This run uses the ASAP7 PDK with modified .lib files. The gates' delay, capacitance and power values were changed, so the results differ from those of the original ASAP7. The other PDK files (.lef, .gds, wire RC) are unchanged.

[src/rtl/idecode32.sv]
// ---------------------------------------------------------------------------
// idecode32 -- instruction decode / register-file stage of the single-cycle
// MIPS32 core.
//
// Splits the fetched instruction into rs/rt/rd indices and a 32-bit
// immediate, and holds the 32x32 GPR file. There are two combinational read
// ports plus a combinational debug port. Write-back selects between ALU
// result, load data, or the JAL return address.
//
// Parameters:
//   SP_INIT      reset value of $29 (stack pointer)
//
// Ports:
//   clock        in   system clock, GPR writes on rising edge
//   reset        in   asynchronous active-low reset
//   Instruction  in   [31:0] instruction from fetch
//   opcplus4     in   [31:0] JAL return value, written verbatim into $31
//   ALU_result   in   [31:0] execute-unit result
//   read_data    in   [31:0] data-memory load data
//   Jal          in   JAL write-back select (forces a write to $31)
//   RegWrite     in   write enable from control
//   RegDst       in   1 = destination rd, 0 = destination rt
//   MemtoReg     in   1 = write read_data, 0 = write ALU_result
//   read_data_1  out  [31:0] GPR[rs] (also the jr target for fetch)
//   read_data_2  out  [31:0] GPR[rt]
//   imme_extend  out  [31:0] zero/sign-extended Instruction[15:0]
//   dbg_addr     in   [4:0] debug read index
//   dbg_data     out  [31:0] GPR[dbg_addr]
// ---------------------------------------------------------------------------
module idecode32 #(
    parameter logic [31:0] SP_INIT = 32'h0000_0000
) (
    input  logic        clock,
    input  logic        reset,
    input  logic [31:0] Instruction,
    input  logic [31:0] opcplus4,
    input  logic [31:0] ALU_result,
    input  logic [31:0] read_data,
    input  logic        Jal,
    input  logic        RegWrite,
    input  logic        RegDst,
    input  logic        MemtoReg,
    output logic [31:0] read_data_1,
    output logic [31:0] read_data_2,
    output logic [31:0] imme_extend,
    input  logic [4:0]  dbg_addr,
    output logic [31:0] dbg_data
);

    // Only $1..$31 are stored; $0 is the constant zero.
    logic [31:0] r_regs [31:1];

    logic [5:0]  w_opcode;
    logic [4:0]  w_rs;
    logic [4:0]  w_rt;
    logic [4:0]  w_rd;
    logic [15:0] w_imm;
    logic        w_zext;
    logic [4:0]  w_waddr;
    logic [31:0] w_wdata;
    logic        w_we;

    assign w_opcode = Instruction[31:26];
    assign w_rs     = Instruction[25:21];
    assign w_rt     = Instruction[20:16];
    assign w_rd     = Instruction[15:11];
    assign w_imm    = Instruction[15:0];

    // Logical immediates (andi/ori/xori) zero-extend; everything else,
    // sltiu included, sign-extends.
    assign w_zext      = (w_opcode == 6'h0C) || (w_opcode == 6'h0D) || (w_opcode == 6'h0E);
    assign imme_extend = w_zext ? {16'h0000, w_imm} : {{16{w_imm[15]}}, w_imm};

    // Jal dominates both selects and forces the write on its own.
    assign w_waddr = Jal ? 5'd31 : (RegDst ? w_rd : w_rt);
    assign w_wdata = Jal ? opcplus4 : (MemtoReg ? read_data : ALU_result);
    assign w_we    = RegWrite | Jal;

    // Reads are unbypassed: a same-cycle write becomes visible after the edge.
    assign read_data_1 = (w_rs     == 5'd0) ? 32'h0 : r_regs[w_rs];
    assign read_data_2 = (w_rt     == 5'd0) ? 32'h0 : r_regs[w_rt];
    assign dbg_data    = (dbg_addr == 5'd0) ? 32'h0 : r_regs[dbg_addr];

    always_ff @(posedge clock or negedge reset) begin
        if (!reset) begin
            for (int i = 1; i < 32; i++) begin
                r_regs[i] <= (i == 29) ? SP_INIT : 32'h0;
            end
        end else if (w_we && (w_waddr != 5'd0)) begin
            r_regs[w_waddr] <= w_wdata;
        end
    end

endmodule
[config.mk]
export PLATFORM = asap7
export DESIGN_NAME = idecode32
export DESIGN_NICKNAME = d
export VERILOG_FILES = /design/src/rtl/idecode32.sv
export SDC_FILE = /design/constraint.sdc
export NUM_CORES = 2
export LEC_CHECK = 0
export BUFFER_PORTS_ARGS = -buffer_cell BUFx2_ASAP7_75t_R
export CELL_PAD_IN_SITES_DETAIL_PLACEMENT = 0
export CELL_PAD_IN_SITES_GLOBAL_PLACEMENT = 2
export CORE_ASPECT_RATIO = 1.5
export CORE_MARGIN = 3
export CORE_UTILIZATION = 42
export CORNER = TC
export CTS_CLUSTER_DIAMETER = 15
export DETAILED_ROUTE_END_ITERATION = 6
export GPL_ROUTABILITY_DRIVEN = 0
export GPL_TIMING_DRIVEN = 1
export PLACE_DENSITY_LB_ADDON = 0.08
export SLEW_MARGIN = 20
export SYNTH_ARGS = -nofsm -noshare
export SYNTH_HDL_FRONTEND = slang
export SYNTH_SLANG_ARGS = --single-unit
export TC_NLDM_LIB_FILES = /design/modified/asap7sc7p5t_AO_RVT_TT_nldm_211120.lib /design/modified/asap7sc7p5t_INVBUF_RVT_TT_nldm_220122.lib /design/modified/asap7sc7p5t_OA_RVT_TT_nldm_211120.lib /design/modified/asap7sc7p5t_SIMPLE_RVT_TT_nldm_211120.lib /design/modified/asap7sc7p5t_SEQ_RVT_TT_nldm_220123.lib
export TNS_END_PERCENT = 50
[constraint.sdc]
# times in ps, capacitances in fF
create_clock -name clock -period 410 [get_ports clock]
set_input_delay 20.5 -clock clock [delete_from_list [all_inputs] [get_ports clock]]
set_output_delay 20.5 -clock clock [all_outputs]
set_load 3 [all_outputs]
[asap7_excerpts/config.mk]
# From asap7/config.mk (excerpt)
# A value set with ?= is a default, which the design's own settings replace.
export DONT_USE_CELLS          = *x1p*_ASAP7* *xp*_ASAP7*
export DONT_USE_CELLS          += SDF* ICG*
export IO_PLACER_H             ?= M4
export IO_PLACER_V             ?= M5
export MIN_ROUTING_LAYER       ?= M2
export MIN_CLK_ROUTING_LAYER   ?= M4
export MAX_ROUTING_LAYER       ?= M7
[asap7_excerpts/tech.lef]
# From asap7/lef/asap7_tech_1x_201209.lef (excerpt)
LAYER M2
  TYPE ROUTING ;
  DIRECTION HORIZONTAL ;
  WIDTH 0.018 ;
  PITCH 0.045 0.036 ;
END M2
LAYER M3
  TYPE ROUTING ;
  DIRECTION VERTICAL ;
  PITCH 0.036 ;
  WIDTH 0.018 ;
END M3
LAYER M4
  TYPE ROUTING ;
  DIRECTION HORIZONTAL ;
  PITCH 0.048 ;
  WIDTH 0.024 ;
END M4
LAYER M5
  TYPE ROUTING ;
  DIRECTION VERTICAL ;
  PITCH 0.048 ;
  WIDTH 0.024 ;
END M5
LAYER M6
  TYPE ROUTING ;
  DIRECTION HORIZONTAL ;
  PITCH 0.064 ;
  WIDTH 0.032 ;
END M6
LAYER M7
  TYPE ROUTING ;
  DIRECTION VERTICAL ;
  PITCH 0.064 ;
  WIDTH 0.032 ;
  TYPE ROUTING ;
  DIRECTION VERTICAL ;
END M7
# From asap7/lef/asap7sc7p5t_28_R_1x_220121a.lef (excerpt)
SITE asap7sc7p5t
  CLASS CORE ;
  SIZE 0.054 BY 0.270 ;
END asap7sc7p5t
[asap7_excerpts/setRC.tcl]
# From asap7/setRC.tcl (excerpt)
# kohm/um and fF/um, for estimates until the routed wires are extracted.
set_layer_rc -layer M2 -resistance 4.62311E-02 -capacitance 1.84542E-01
set_layer_rc -layer M3 -resistance 3.63251E-02 -capacitance 1.53955E-01
set_layer_rc -layer M4 -resistance 2.03083E-02 -capacitance 1.89434E-01
set_layer_rc -layer M5 -resistance 1.93005E-02 -capacitance 1.71593E-01
set_layer_rc -layer M6 -resistance 1.18619E-02 -capacitance 1.76146E-01
set_layer_rc -layer M7 -resistance 1.25311E-02 -capacitance 1.47030E-01
set_wire_rc -signal -resistance 3.23151E-02 -capacitance 1.73323E-01
set_wire_rc -clock -resistance 5.13971E-02 -capacitance 1.44549E-01
[asap7_excerpts/modified/cells.lib]
/* modified .lib: these are not the original PDK's values */
/* Excerpt of the modified library that the flow read. Cells: for some kinds of gate, the type with
   the most total area after synthesis. It also covers part of the worst setup path after layout.
   Some of that path's arcs have their delay table, with only the index points near the path's slews
   and loads. Of an arc's conditions, only those that set its delay on the path are kept. The other
   tables are samples, cut to their first index points. Units and nominal conditions, the same in
   each file, are given once. Other cells, attributes and tables are omitted. */
/* /design/modified/asap7sc7p5t_AO_RVT_TT_nldm_211120.lib (modified) */
library (asap7sc7p5t_AO_RVT_TT_nldm_211120) {
  delay_model : table_lookup;
  capacitive_load_unit (1,ff);
  leakage_power_unit : "1pW";
  time_unit : "1ps";
  voltage_unit : "1V";
  nom_voltage : 0.7;
  lu_table_template (delay_template_7x7_x1) {
    variable_1 : input_net_transition;
    variable_2 : total_output_net_capacitance;
  }
  cell (AO21x1_ASAP7_75t_R) {
    area : 0.08748;
    leakage_power () {
      value : 110.413;
    }
    pin (Y) {
      direction : output;
      function : "(A1 * A2) + (B)";
      max_capacitance : 46.08;
    }
    pin (A1) {
      direction : input;
      capacitance : 0.683911;
    }
    pin (A2) {
      direction : input;
      capacitance : 0.701125;
    }
    pin (B) {
      direction : input;
      capacitance : 0.702007;
    }
  }
  cell (AO221x1_ASAP7_75t_R) {
    area : 0.1458;
    pin (Y) {
      direction : output;
      function : "(A1 * A2) + (B1 * B2) + (C)";
      max_capacitance : 46.08;
      timing () {
        related_pin : "B1";
        timing_sense : positive_unate;
        timing_type : combinational;
        when : "(A1 * !A2 * B2 * !C)";
        cell_fall (delay_template_7x7_x1) {
          index_1 ("10, 20");
          index_2 ("0.72, 1.44");
          values ( \
            "34.6108, 39.0161", \
            "37.8882, 42.2885" \
          );
        }
      }
    }
    pin (A1) {
      direction : input;
      capacitance : 0.580449;
    }
    pin (A2) {
      direction : input;
      capacitance : 0.538255;
    }
    pin (B1) {
      direction : input;
      capacitance : 0.636938;
    }
    pin (B2) {
      direction : input;
      capacitance : 0.596493;
    }
    pin (C) {
      direction : input;
      capacitance : 0.592439;
    }
  }
}
/* /design/modified/asap7sc7p5t_INVBUF_RVT_TT_nldm_220122.lib (modified) */
library (asap7sc7p5t_INVBUF_RVT_TT_nldm_211120) {
  lu_table_template (delay_template_7x7_x1) {
    variable_1 : input_net_transition;
    variable_2 : total_output_net_capacitance;
  }
  cell (BUFx2_ASAP7_75t_R) {
    area : 0.0729;
    leakage_power () {
      value : 173.261;
    }
    pin (Y) {
      direction : output;
      function : "A";
      max_capacitance : 92.16;
    }
    pin (A) {
      direction : input;
      capacitance : 0.550307;
    }
  }
  cell (BUFx6f_ASAP7_75t_R) {
    area : 0.1458;
    pin (Y) {
      direction : output;
      function : "A";
      max_capacitance : 184.32;
      timing () {
        related_pin : "A";
        timing_sense : positive_unate;
        timing_type : combinational;
        cell_fall (delay_template_7x7_x1) {
          index_1 ("40, 80");
          index_2 ("2.88, 5.76");
          values ( \
            "30.0011, 32.5625", \
            "39.1364, 41.9246" \
          );
        }
      }
    }
    pin (A) {
      direction : input;
      capacitance : 1.23896;
    }
  }
  cell (INVx1_ASAP7_75t_R) {
    area : 0.04374;
    leakage_power () {
      value : 58.321;
    }
    pin (Y) {
      direction : output;
      function : "!A";
      max_capacitance : 46.08;
      timing () {
        related_pin : "A";
        timing_sense : negative_unate;
        timing_type : combinational;
        cell_fall (delay_template_7x7_x1) {
          index_1 ("20, 40, 80, 160");
          index_2 ("1.44, 2.88");
          values ( \
            "12.8393, 17.6656", \
            "17.1097, 23.5999", \
            "22.7692, 31.8687", \
            "29.9893, 42.5909" \
          );
        }
      }
    }
    pin (A) {
      direction : input;
      capacitance : 0.675722;
    }
  }
}
/* /design/modified/asap7sc7p5t_OA_RVT_TT_nldm_211120.lib (modified) */
library (asap7sc7p5t_OA_RVT_TT_nldm_211120) {
  lu_table_template (delay_template_7x7_x1) {
    variable_1 : input_net_transition;
    variable_2 : total_output_net_capacitance;
  }
  power_lut_template (power_template_7x7_x1) {
    variable_1 : input_transition_time;
    variable_2 : total_output_net_capacitance;
  }
  cell (OA211x2_ASAP7_75t_R) {
    area : 0.11664;
    leakage_power () {
      value : 155.277;
    }
    pin (Y) {
      direction : output;
      function : "(A1 * B * C) + (A2 * B * C)";
      max_capacitance : 92.16;
      internal_power () {
        related_pin : "C";
        when : "(!A1 * A2 * B)";
        rise_power (power_template_7x7_x1) {
          index_1 ("5, 10");
          index_2 ("1.44, 2.88");
          values ( \
            "0.147785, 0.15264", \
            "0.146237, 0.151201" \
          );
        }
      }
    }
    pin (A1) {
      direction : input;
      capacitance : 0.575949;
    }
    pin (A2) {
      direction : input;
      capacitance : 0.609951;
    }
    pin (B) {
      direction : input;
      capacitance : 0.464698;
    }
    pin (C) {
      direction : input;
      capacitance : 0.477256;
    }
  }
  cell (OA221x2_ASAP7_75t_R) {
    area : 0.23328;
    pin (Y) {
      direction : output;
      function : "(A1 * B1 * C) + (A1 * B2 * C) + (A2 * B1 * C) + (A2 * B2 * C)";
      max_capacitance : 92.16;
      timing () {
        related_pin : "A1";
        timing_sense : positive_unate;
        timing_type : combinational;
        when : "(!A2 * B1 * B2 * C)";
        cell_fall (delay_template_7x7_x1) {
          index_1 ("20, 40, 80");
          index_2 ("1.44, 2.88");
          values ( \
            "49.6901, 54.5625", \
            "56.0914, 60.947", \
            "67.709, 72.7411" \
          );
        }
      }
    }
    pin (A1) {
      direction : input;
      capacitance : 1.02194;
    }
    pin (A2) {
      direction : input;
      capacitance : 1.09517;
    }
    pin (B1) {
      direction : input;
      capacitance : 1.00016;
    }
    pin (B2) {
      direction : input;
      capacitance : 1.07681;
    }
    pin (C) {
      direction : input;
      capacitance : 1.05979;
    }
  }
}
/* /design/modified/asap7sc7p5t_SIMPLE_RVT_TT_nldm_211120.lib (modified) */
library (asap7sc7p5t_SIMPLE_RVT_TT_nldm_211120) {
  lu_table_template (delay_template_7x7_x1) {
    variable_1 : input_net_transition;
    variable_2 : total_output_net_capacitance;
  }
  power_lut_template (power_template_7x7_x1) {
    variable_1 : input_transition_time;
    variable_2 : total_output_net_capacitance;
  }
  cell (AND3x1_ASAP7_75t_R) {
    area : 0.08748;
    leakage_power () {
      value : 119.904;
    }
    pin (Y) {
      direction : output;
      function : "(A * B * C)";
      max_capacitance : 46.08;
      timing () {
        related_pin : "A";
        timing_sense : positive_unate;
        timing_type : combinational;
        cell_rise (delay_template_7x7_x1) {
          index_1 ("5, 10, 20");
          index_2 ("0.72, 1.44, 2.88");
          values ( \
            "27.598, 32.3639, 40.5143", \
            "29.2307, 34.0562, 42.113", \
            "32.842, 37.5287, 45.6649" \
          );
        }
      }
    }
    pin (A) {
      direction : input;
      capacitance : 0.583857;
    }
    pin (B) {
      direction : input;
      capacitance : 0.547485;
    }
    pin (C) {
      direction : input;
      capacitance : 0.546767;
    }
  }
  cell (NAND2x1_ASAP7_75t_R) {
    area : 0.08748;
    leakage_power () {
      value : 84.849;
    }
    pin (Y) {
      direction : output;
      function : "(!A) + (!B)";
      max_capacitance : 46.08;
      timing () {
        related_pin : "A";
        timing_sense : negative_unate;
        timing_type : combinational;
        cell_rise (delay_template_7x7_x1) {
          index_1 ("5, 10, 20");
          index_2 ("0.72, 1.44, 2.88");
          values ( \
            "9.23562, 11.8738, 17.0193", \
            "10.7623, 13.4871, 18.6154", \
            "14.0181, 16.6915, 21.8834" \
          );
        }
      }
      internal_power () {
        related_pin : "B";
        rise_power (power_template_7x7_x1) {
          index_1 ("5, 10, 20");
          index_2 ("0.72, 1.44");
          values ( \
            "0.141543, 0.147174", \
            "0.135975, 0.140386", \
            "0.130466, 0.133823" \
          );
        }
      }
    }
    pin (A) {
      direction : input;
      capacitance : 1.25753;
    }
    pin (B) {
      direction : input;
      capacitance : 1.25772;
    }
  }
  cell (NOR2x1_ASAP7_75t_R) {
    area : 0.08748;
    leakage_power () {
      value : 55.8027;
    }
    pin (Y) {
      direction : output;
      function : "(!A * !B)";
      max_capacitance : 46.08;
      timing () {
        related_pin : "A";
        timing_sense : negative_unate;
        timing_type : combinational;
        cell_rise (delay_template_7x7_x1) {
          index_1 ("5, 10");
          index_2 ("0.72, 1.44, 2.88");
          values ( \
            "12.6298, 16.4477, 23.9691", \
            "14.6759, 18.524, 26.0845" \
          );
        }
      }
    }
    pin (A) {
      direction : input;
      capacitance : 1.17159;
    }
    pin (B) {
      direction : input;
      capacitance : 1.1901;
    }
  }
  cell (OR4x1_ASAP7_75t_R) {
    area : 0.10206;
    leakage_power () {
      value : 63.9554;
    }
    pin (Y) {
      direction : output;
      function : "(A) + (B) + (C) + (D)";
      max_capacitance : 46.08;
      timing () {
        related_pin : "A";
        timing_sense : positive_unate;
        timing_type : combinational;
        cell_rise (delay_template_7x7_x1) {
          index_1 ("5, 10");
          index_2 ("0.72, 1.44, 2.88");
          values ( \
            "13.7664, 16.8934, 22.8329", \
            "15.4952, 18.6075, 24.5524" \
          );
        }
      }
    }
    pin (A) {
      direction : input;
      capacitance : 0.721372;
    }
    pin (B) {
      direction : input;
      capacitance : 0.667745;
    }
    pin (C) {
      direction : input;
      capacitance : 0.66281;
    }
    pin (D) {
      direction : input;
      capacitance : 0.686351;
    }
  }
  cell (TIEHIx1_ASAP7_75t_R) {
    area : 0.04374;
    leakage_power () {
      value : 0.719003;
    }
    pin (H) {
      direction : output;
      function : "1";
    }
  }
}
/* /design/modified/asap7sc7p5t_SEQ_RVT_TT_nldm_220123.lib (modified) */
library (asap7sc7p5t_SEQ_RVT_TT_nldm_220123) {
  lu_table_template (delay_template_7x7) {
    variable_1 : input_net_transition;
    variable_2 : total_output_net_capacitance;
  }
  power_lut_template (passive_power_template_7x1) {
    variable_1 : input_transition_time;
  }
  cell (DFFASRHQNx1_ASAP7_75t_R) {
    area : 0.37908;
    leakage_power () {
      value : 230.844;
    }
    pin (QN) {
      direction : output;
      function : "IQN";
      max_capacitance : 46.08;
      timing () {
        related_pin : "CLK";
        timing_sense : non_unate;
        timing_type : rising_edge;
        cell_rise (delay_template_7x7) {
          index_1 ("20, 40");
          index_2 ("1.44, 2.88, 5.76, 11.52");
          values ( \
            "86.1956, 98.1315, 117.876, 151.894", \
            "93.9841, 105.935, 125.685, 159.67" \
          );
        }
      }
    }
    pin (CLK) {
      direction : input;
      capacitance : 0.490673;
      internal_power () {
        when : "(!D * !RESETN * !SETN * !QN)";
        rise_power (passive_power_template_7x1) {
          index_1 ("5, 10, 20");
          values ( \
            "0.317747, 0.314289, 0.308481" \
          );
        }
      }
    }
    pin (D) {
      direction : input;
      capacitance : 0.59538;
    }
    pin (RESETN) {
      direction : input;
      capacitance : 0.784177;
    }
    pin (SETN) {
      direction : input;
      capacitance : 1.14422;
    }
    ff (IQN,IQNN) {
      clear : "!SETN";
      clocked_on : "CLK";
      next_state : "!D";
      preset : "!RESETN";
    }
  }
}
(results with the modified .lib)
==> After elaboration in Yosys (flattened, before gate mapping) <==
Cells that the tools add are included.
{ "classes": {"n_reduce_logical": 8, "bitwise": 1, "order_cmp": 5, "n_mux": 17, "n_eq_ne": 3} }
{ "ops": {"columns": ["cell", "n"], "rows": [
  ["$bwmux 992", 1],
  ["$bmux 32 s5", 3],
  ["$mux 32", 10],
  ["$demux 32 s5", 1],
  ["$lt 5x6->1 const B", 4],
  ["$eq 6x4->1 const B", 3],
  ["$logic_not 5->1", 3],
  ["$mux 5", 2],
  ["$ge 5x1->1 const B", 1],
  ["$reduce_bool 5->1", 1],
  ["$logic_and 1x1->1", 2],
  ["$logic_or 1x1->1", 2],
  ["$or 1x1->1", 1]
]} }
{ "totals": {"regBits": 992, "output_inout_bits": 128} }

==> Longest topological paths before layout <==
{ "logic_depth": {"ltp_word": 7, "ltp_mapped": 10, "mapped_depth_nobuf": 5} }

==> Worst setup path before layout <==
Ideal clock, no wire load.
{ "synth_path": {"path_kind": "input port to flip-flop", "startpoint": "input RegDst", "endpoint": "register r_regs[84] (netlist name)", "setup_time_ps": 39.3, "slack_ps": 66.4, "t_required_ps": 370.7, "stages": 10, "arrival_ps": 304.4, "path_cell_list": "BUFx6f > INVx4 > BUFx6f > AOI21x1 > OR4x1 > BUFx3 > BUFx3 > BUFx2 > OR3x1 > OAI21x1"} }
{ "synth_between": {"elab_chain_len": 7} }
{ "synth_rtl": {"columns": ["item", "line", "text"], "rows": [
  ["start, declared", "41", "input logic RegDst,"],
  ["$mux 5 * (2 in a row)", "75", "assign w_waddr = Jal ? 5'd31 : (RegDst ? w_rd : w_rt);"],
  ["$lt 5x6->1 (not written as such) / $ge 5x1->1 (equally long branches)", "90", "r_regs[w_waddr] <= w_wdata;"],
  ["$logic_and 1x1->1 (not written as such)", "90", null],
  ["$mux 32 (not written as such)", "90", null],
  ["$demux 32 s5", "90", null],
  ["$bwmux 992", "90", null],
  ["end signal, assigned by index", "87", "r_regs[i] <= (i == 29) ? SP_INIT : 32'h0;"],
  ["end signal, assigned by index", "90", null],
  ["end, declared", "51", "logic [31:0] r_regs [31:1];"]
]} }
Mark *: on every way between the ends. The rest lies on a longest branch, timed or not.
A chain may end at the register's enable or synchronous reset.

==> Worst setup path in the final report <==
{ "layout_path": {"startpoint": "register r_regs[921] (netlist name)", "endpoint": "output read_data_2[25]"} }
{ "layout_between": {"elab_chain_len": 3} }
{ "layout_rtl": {"columns": ["item", "line", "text"], "rows": [
  ["$bmux 32 s5", "81", "assign read_data_2 = (w_rt == 5'd0) ? 32'h0 : r_regs[w_rt];"],
  ["$mux 32 (not written as such)", "81", null],
  ["$mux 32", "81", null],
  ["end, declared", "44", "output logic [31:0] read_data_2,"]
]} }
No other way between the ends. The select of a mux whose other input is x is not followed.

==> Use of the excerpt's cells after synthesis <==
{ "synth_cells_by_type": {"columns": ["lib_cell", "n", "area_um2"], "rows": [
  ["DFFASRHQNx1", 992, 376.047],
  ["OA211x2", 1096, 127.837],
  ["NAND2x1", 1261, 110.312],
  ["AO21x1", 1055, 92.291],
  ["BUFx2", 950, 69.255],
  ["NOR2x1", 561, 49.076],
  ["INVx1", 686, 30.006],
  ["OR4x1", 198, 20.208],
  ["AO221x1", 138, 20.120],
  ["OA221x2", 84, 19.596],
  ["AND3x1", 223, 19.508],
  ["BUFx6f", 20, 2.916],
  ["TIEHIx1", 1, 0.044],
  ["types not in the excerpt (26)", 1737, 197.880],
  ["total", 9002, 1135.097]
]} }

==> Worst setup path after layout, arc by arc <==
Loads are pin plus wire capacitance. Wire resistance can move a delay away from a plain table lookup.
{ "layout_path_start": {"path_kind": "flip-flop to output port", "launch_clk_at_ps": 120.0} }
{ "layout_path_arcs": {"columns": ["lib_cell", "pins", "edge_in_out", "wire_delay_in_ps", "in_slew_ps", "fanout", "output_load_fF", "arc_delay_ps", "out_arrival_ps"], "rows": [
  ["DFFASRHQNx1", "CLK to QN", "rise to rise", 0.0, 20.7, 3, 3.76, 104.3, 224.3],
  ["INVx1", "A to Y", "rise to fall", 0.3, 67.1, 2, 1.97, 23.9, 248.5],
  ["AO21x1", "A1 to Y", "fall to fall", 0.1, 27.9, 1, 1.61, 37.1, 285.7],
  ["AO221x1", "B1 to Y", "fall to fall", 0.3, 19.9, 1, 1.36, 41.7, 327.8],
  ["OA221x2", "A1 to Y", "fall to fall", 0.2, 21.6, 1, 2.78, 54.4, 382.3],
  ["AO31x2", "B to Y", "fall to fall", 0.9, 24.8, 1, 9.78, 46.7, 429.9],
  ["BUFx6f", "A to Y", "fall to fall", 7.1, 55.7, 1, 3.52, 34.0, 471.0]
]} }
{ "layout_path_end": {"arrival_ps": 471.7, "t_required_ps": 389.5, "slack_ps": -82.2} }

(results with the modified .lib)
==> results.yml <==
routing:
  dr.pass1.iters: 6
  remaining_drc_errors: 0
  route.vias.total: 104000
  routedWlPerCell_um: 4.58
  finalWirelength_um: 50200
  drt_iter0_markers: 3288
  routed_via_density: 9.50
  ant_nets: 0
power:
  ir_drop_mv: 8.16
  finalPower_w: 0.0106
  power.density_nw_per_um2: 8150
  leakage_nw: 1060
worst_setup_path:
  crit_path_end_kind: "output port"
  crit_fanout: 3
  path_class: "flip-flop to output port"
  max_stage_delay_ps: 104
  cp_top_family: "compound AO/OA/AOI/OAI gates"
  cpMaxStageDelayCell: "DFFASRHQNx1"
  critPathLaunchType: "flip-flop"
  cp.arrival_ps: 472
  crit_chain: "INVx1, AO21x1, AO221x1, OA221x2, AO31x2, BUFx6f"
  worstPathBufferInverterCount: 2
  worst_ep_required_time_ps: 390
floorplan:
  initial_utilization_pct: 42.4
  die-height_um: 69.7
  die-area_sq_um: 3380
  io_pins: 267
  row_count: 234
  fp.dieW_um: 48.4
  core_sq_um: 2680
clock_tree:
  cts_tree: "built"
  cts.sinks: 992
  cts_buffers: 57
  clkSlewWorstSetupHoldPaths_ps: 21
  clock_latency_ps: 116
  htreeDepth: 2
  root_buffer: "BUFx16f"
  ctsLongestPathBuffers: 3
placement:
  dpl_worst_slack_ps: -22.4
  hpwl_um: 34300
  io_buffers: 244
  placed_cell_area_sq_um: 1230
timing:
  worst_pin_slew_ps: 249
  hold_viol_final: 0
  min_period_ps: 492
  fin_skew_ps: 0
  setup_viol: 96
  max_freq_ghz: 2.03
  fin_crit_sh_pct: 120
  tns_ps: -5686
  timing.slew.headroom_pct: 22.3
  rsz0062_at_grt: "true"
  setup_ws_ps: -82.2
  holdWs_ps: 21.9
  slew_violations: 0
layout:
  insertedDiodeCount: 0
  nets: 10500
  stdcell_area_sq_um: 1300
  top_register: "r_regs"
  largest_reg_flops: 992
  area_delta_synth_final_pct: 14.1
  drive_gt1_share_pct: 37.1
  reg_top3: "r_regs (992)"
logic_synthesis:
  yosys.area.top_type: "DFFASRHQNx1"
  synthSimpleGateAreaFrac_pct: 18.8
  synth_cell_type_count: 39
  synth-compound-area-share_pct: 37.7
  synth_xor_area_share_pct: 0
  synth_comb_area_leader: "compound AO/OA/AOI/OAI gates"
  netlist_top_cells_count: "NAND2x1 (1261), OA211x2 (1096), AO21x1 (1055)"
  yosysMostFrequentCell: "NAND2x1"
  ys_ff_latch: 992
  synthTopCellsByArea: "DFFASRHQNx1 (33%), OA211x2 (11%), NAND2x1 (9.7%)"
  synth.top_cell.area_share_pct: 33.1
  synthCells: 9002
  synth-seq-area-share_pct: 33.1
  async_flop_share_pct: 100
  ys.flop_type: "DFFASRHQNx1"
  postSynthAreaPerCell_sq_um: 0.126
  synthesis.area_sq_um: 1140
  synthAdderAreaFrac_pct: 0
  yosysWarnings: 1
global_route:
  grt_max_degree: 96
  grt_pass1_vias: 83300
  track_usage_pct: 16.9
  gr-total-overflow: 0
  grt_pass1_wl_um: 65700
run_status:
  violations: "setup timing"
  outcome: "complete, but fails checks"
worst_hold_path:
  hold_class: "primary input to flip-flop"
flow_run:
  max_cap_viol_count: 0
through the flow:
stage / instances / utilization, %
6_report: 11000 / 48.4
5_1_grt: 11000 / 48.4
4_1_cts: 10900 / 48.0
3_5_place_dp: 10500 / 45.8
3_3_place_gp: 10500 / 45.8
2_1_floorplan: 9993 / -
path summary, 6_finish.rpt:
| check | slack, ps | startpoint | endpoint | cells past startpoint |
|---|---|---|---|---|
| max | -82 | r_regs[921]$_DFFE_PN0P_ | read_data_2[25] | 6 |
| min | 22 | read_data[7] | r_regs[263]$_DFFE_PN0P_ | 6 |
| max reg2reg | 178 | r_regs[822]$_DFFE_PN0P_ | r_regs[822]$_DFFE_PN0P_ | 5 |
| min reg2reg | 94 | r_regs[565]$_DFFE_PN0P_ | r_regs[565]$_DFFE_PN0P_ | 2 |
| max in group asynchronous | 113 | reset | r_regs[83]$_DFFE_PN0P_ | 8 |
| min in group asynchronous | 28 | reset | r_regs[877]$_DFFE_PN0P_ | 6 |
report_power, final:
part | leakage (nW) | internal [W] | switching, W | total (W)
logic | 870 | 0.00180 | 0.00233 | 0.00413
registers | 134 | 0.00354 | 0.000562 | 0.00411
clock network | 60.4 | 0.00111 | 0.00121 | 0.00232
worst register-to-register path, stage delays in order (launching register included):
cell,delay [ps]
DFFASRHQNx1,94
BUFx3,34
BUFx3,20
INVx1,12
AO21x1,23
OA21x2,29
layer usage:
metal,wire (um),track usage [%],share of wire (%),vias up
M7,36,0.100,0.072,-
M4,7190,6.49,14,922
M6,25,0.0309,0.050,17
M3,25400,36.6,51,9323
M1,-,-,-,33100
M2,15700,35.0,31,60700
M5,1840,3.90,3.7,37
area by class of cell:
cell class	instances	area (sq um)
sequential	992	376
clock inverter	28	2.42
inverter	688	30.5
tap	586	17.1
clock buffer	75	28.2
multi-input combinational	6179	641
tie	992	43.4
timing repair buffer	1421	158
fill	14700	1380
cell usage in the layout (no fill, tap or decap), types with 18 or more instances in the layout:
cell,count
NAND2x1,1261
OA211x2,1096
AO21x1,1055
DFFASRHQNx1,992
TIEHIx1,992
OA21x2,954
INVx1,672
BUFx3,667
NOR2x1,561
BUFx6f,463
BUFx2,231
AND3x1,223
OR4x1,198
OAI21x1,160
AO221x1,138
AOI21x1,110
AO31x2,98
OA221x2,84
OR3x1,75
BUFx24,70
AND2x2,48
AOI211x1,42
BUFx10,41
AOI221x1,28
INVx3,18
cells by family (layout without fill, tap and decap cells):
| group | count (synthesis) | after routing |
|---|---|---|
| AO/OA/AOI/OAI | 3788 | 3788 |
| AND/OR/NAND/NOR | 2391 | 2391 |
| buffers and inverters | 1830 | 2212 |
| flip-flops | 992 | 992 |
| other | 1 | 992 |
what timing repair did:
item	in CTS	in global routing
setup buffers	196	74
endpoints found under the hold margin	1213	0
hold buffers	93	0
resized for setup	181	34
pin swaps	165	104
endpoints found under the setup margin	96	96
Power figures use the tool's default switching activity.
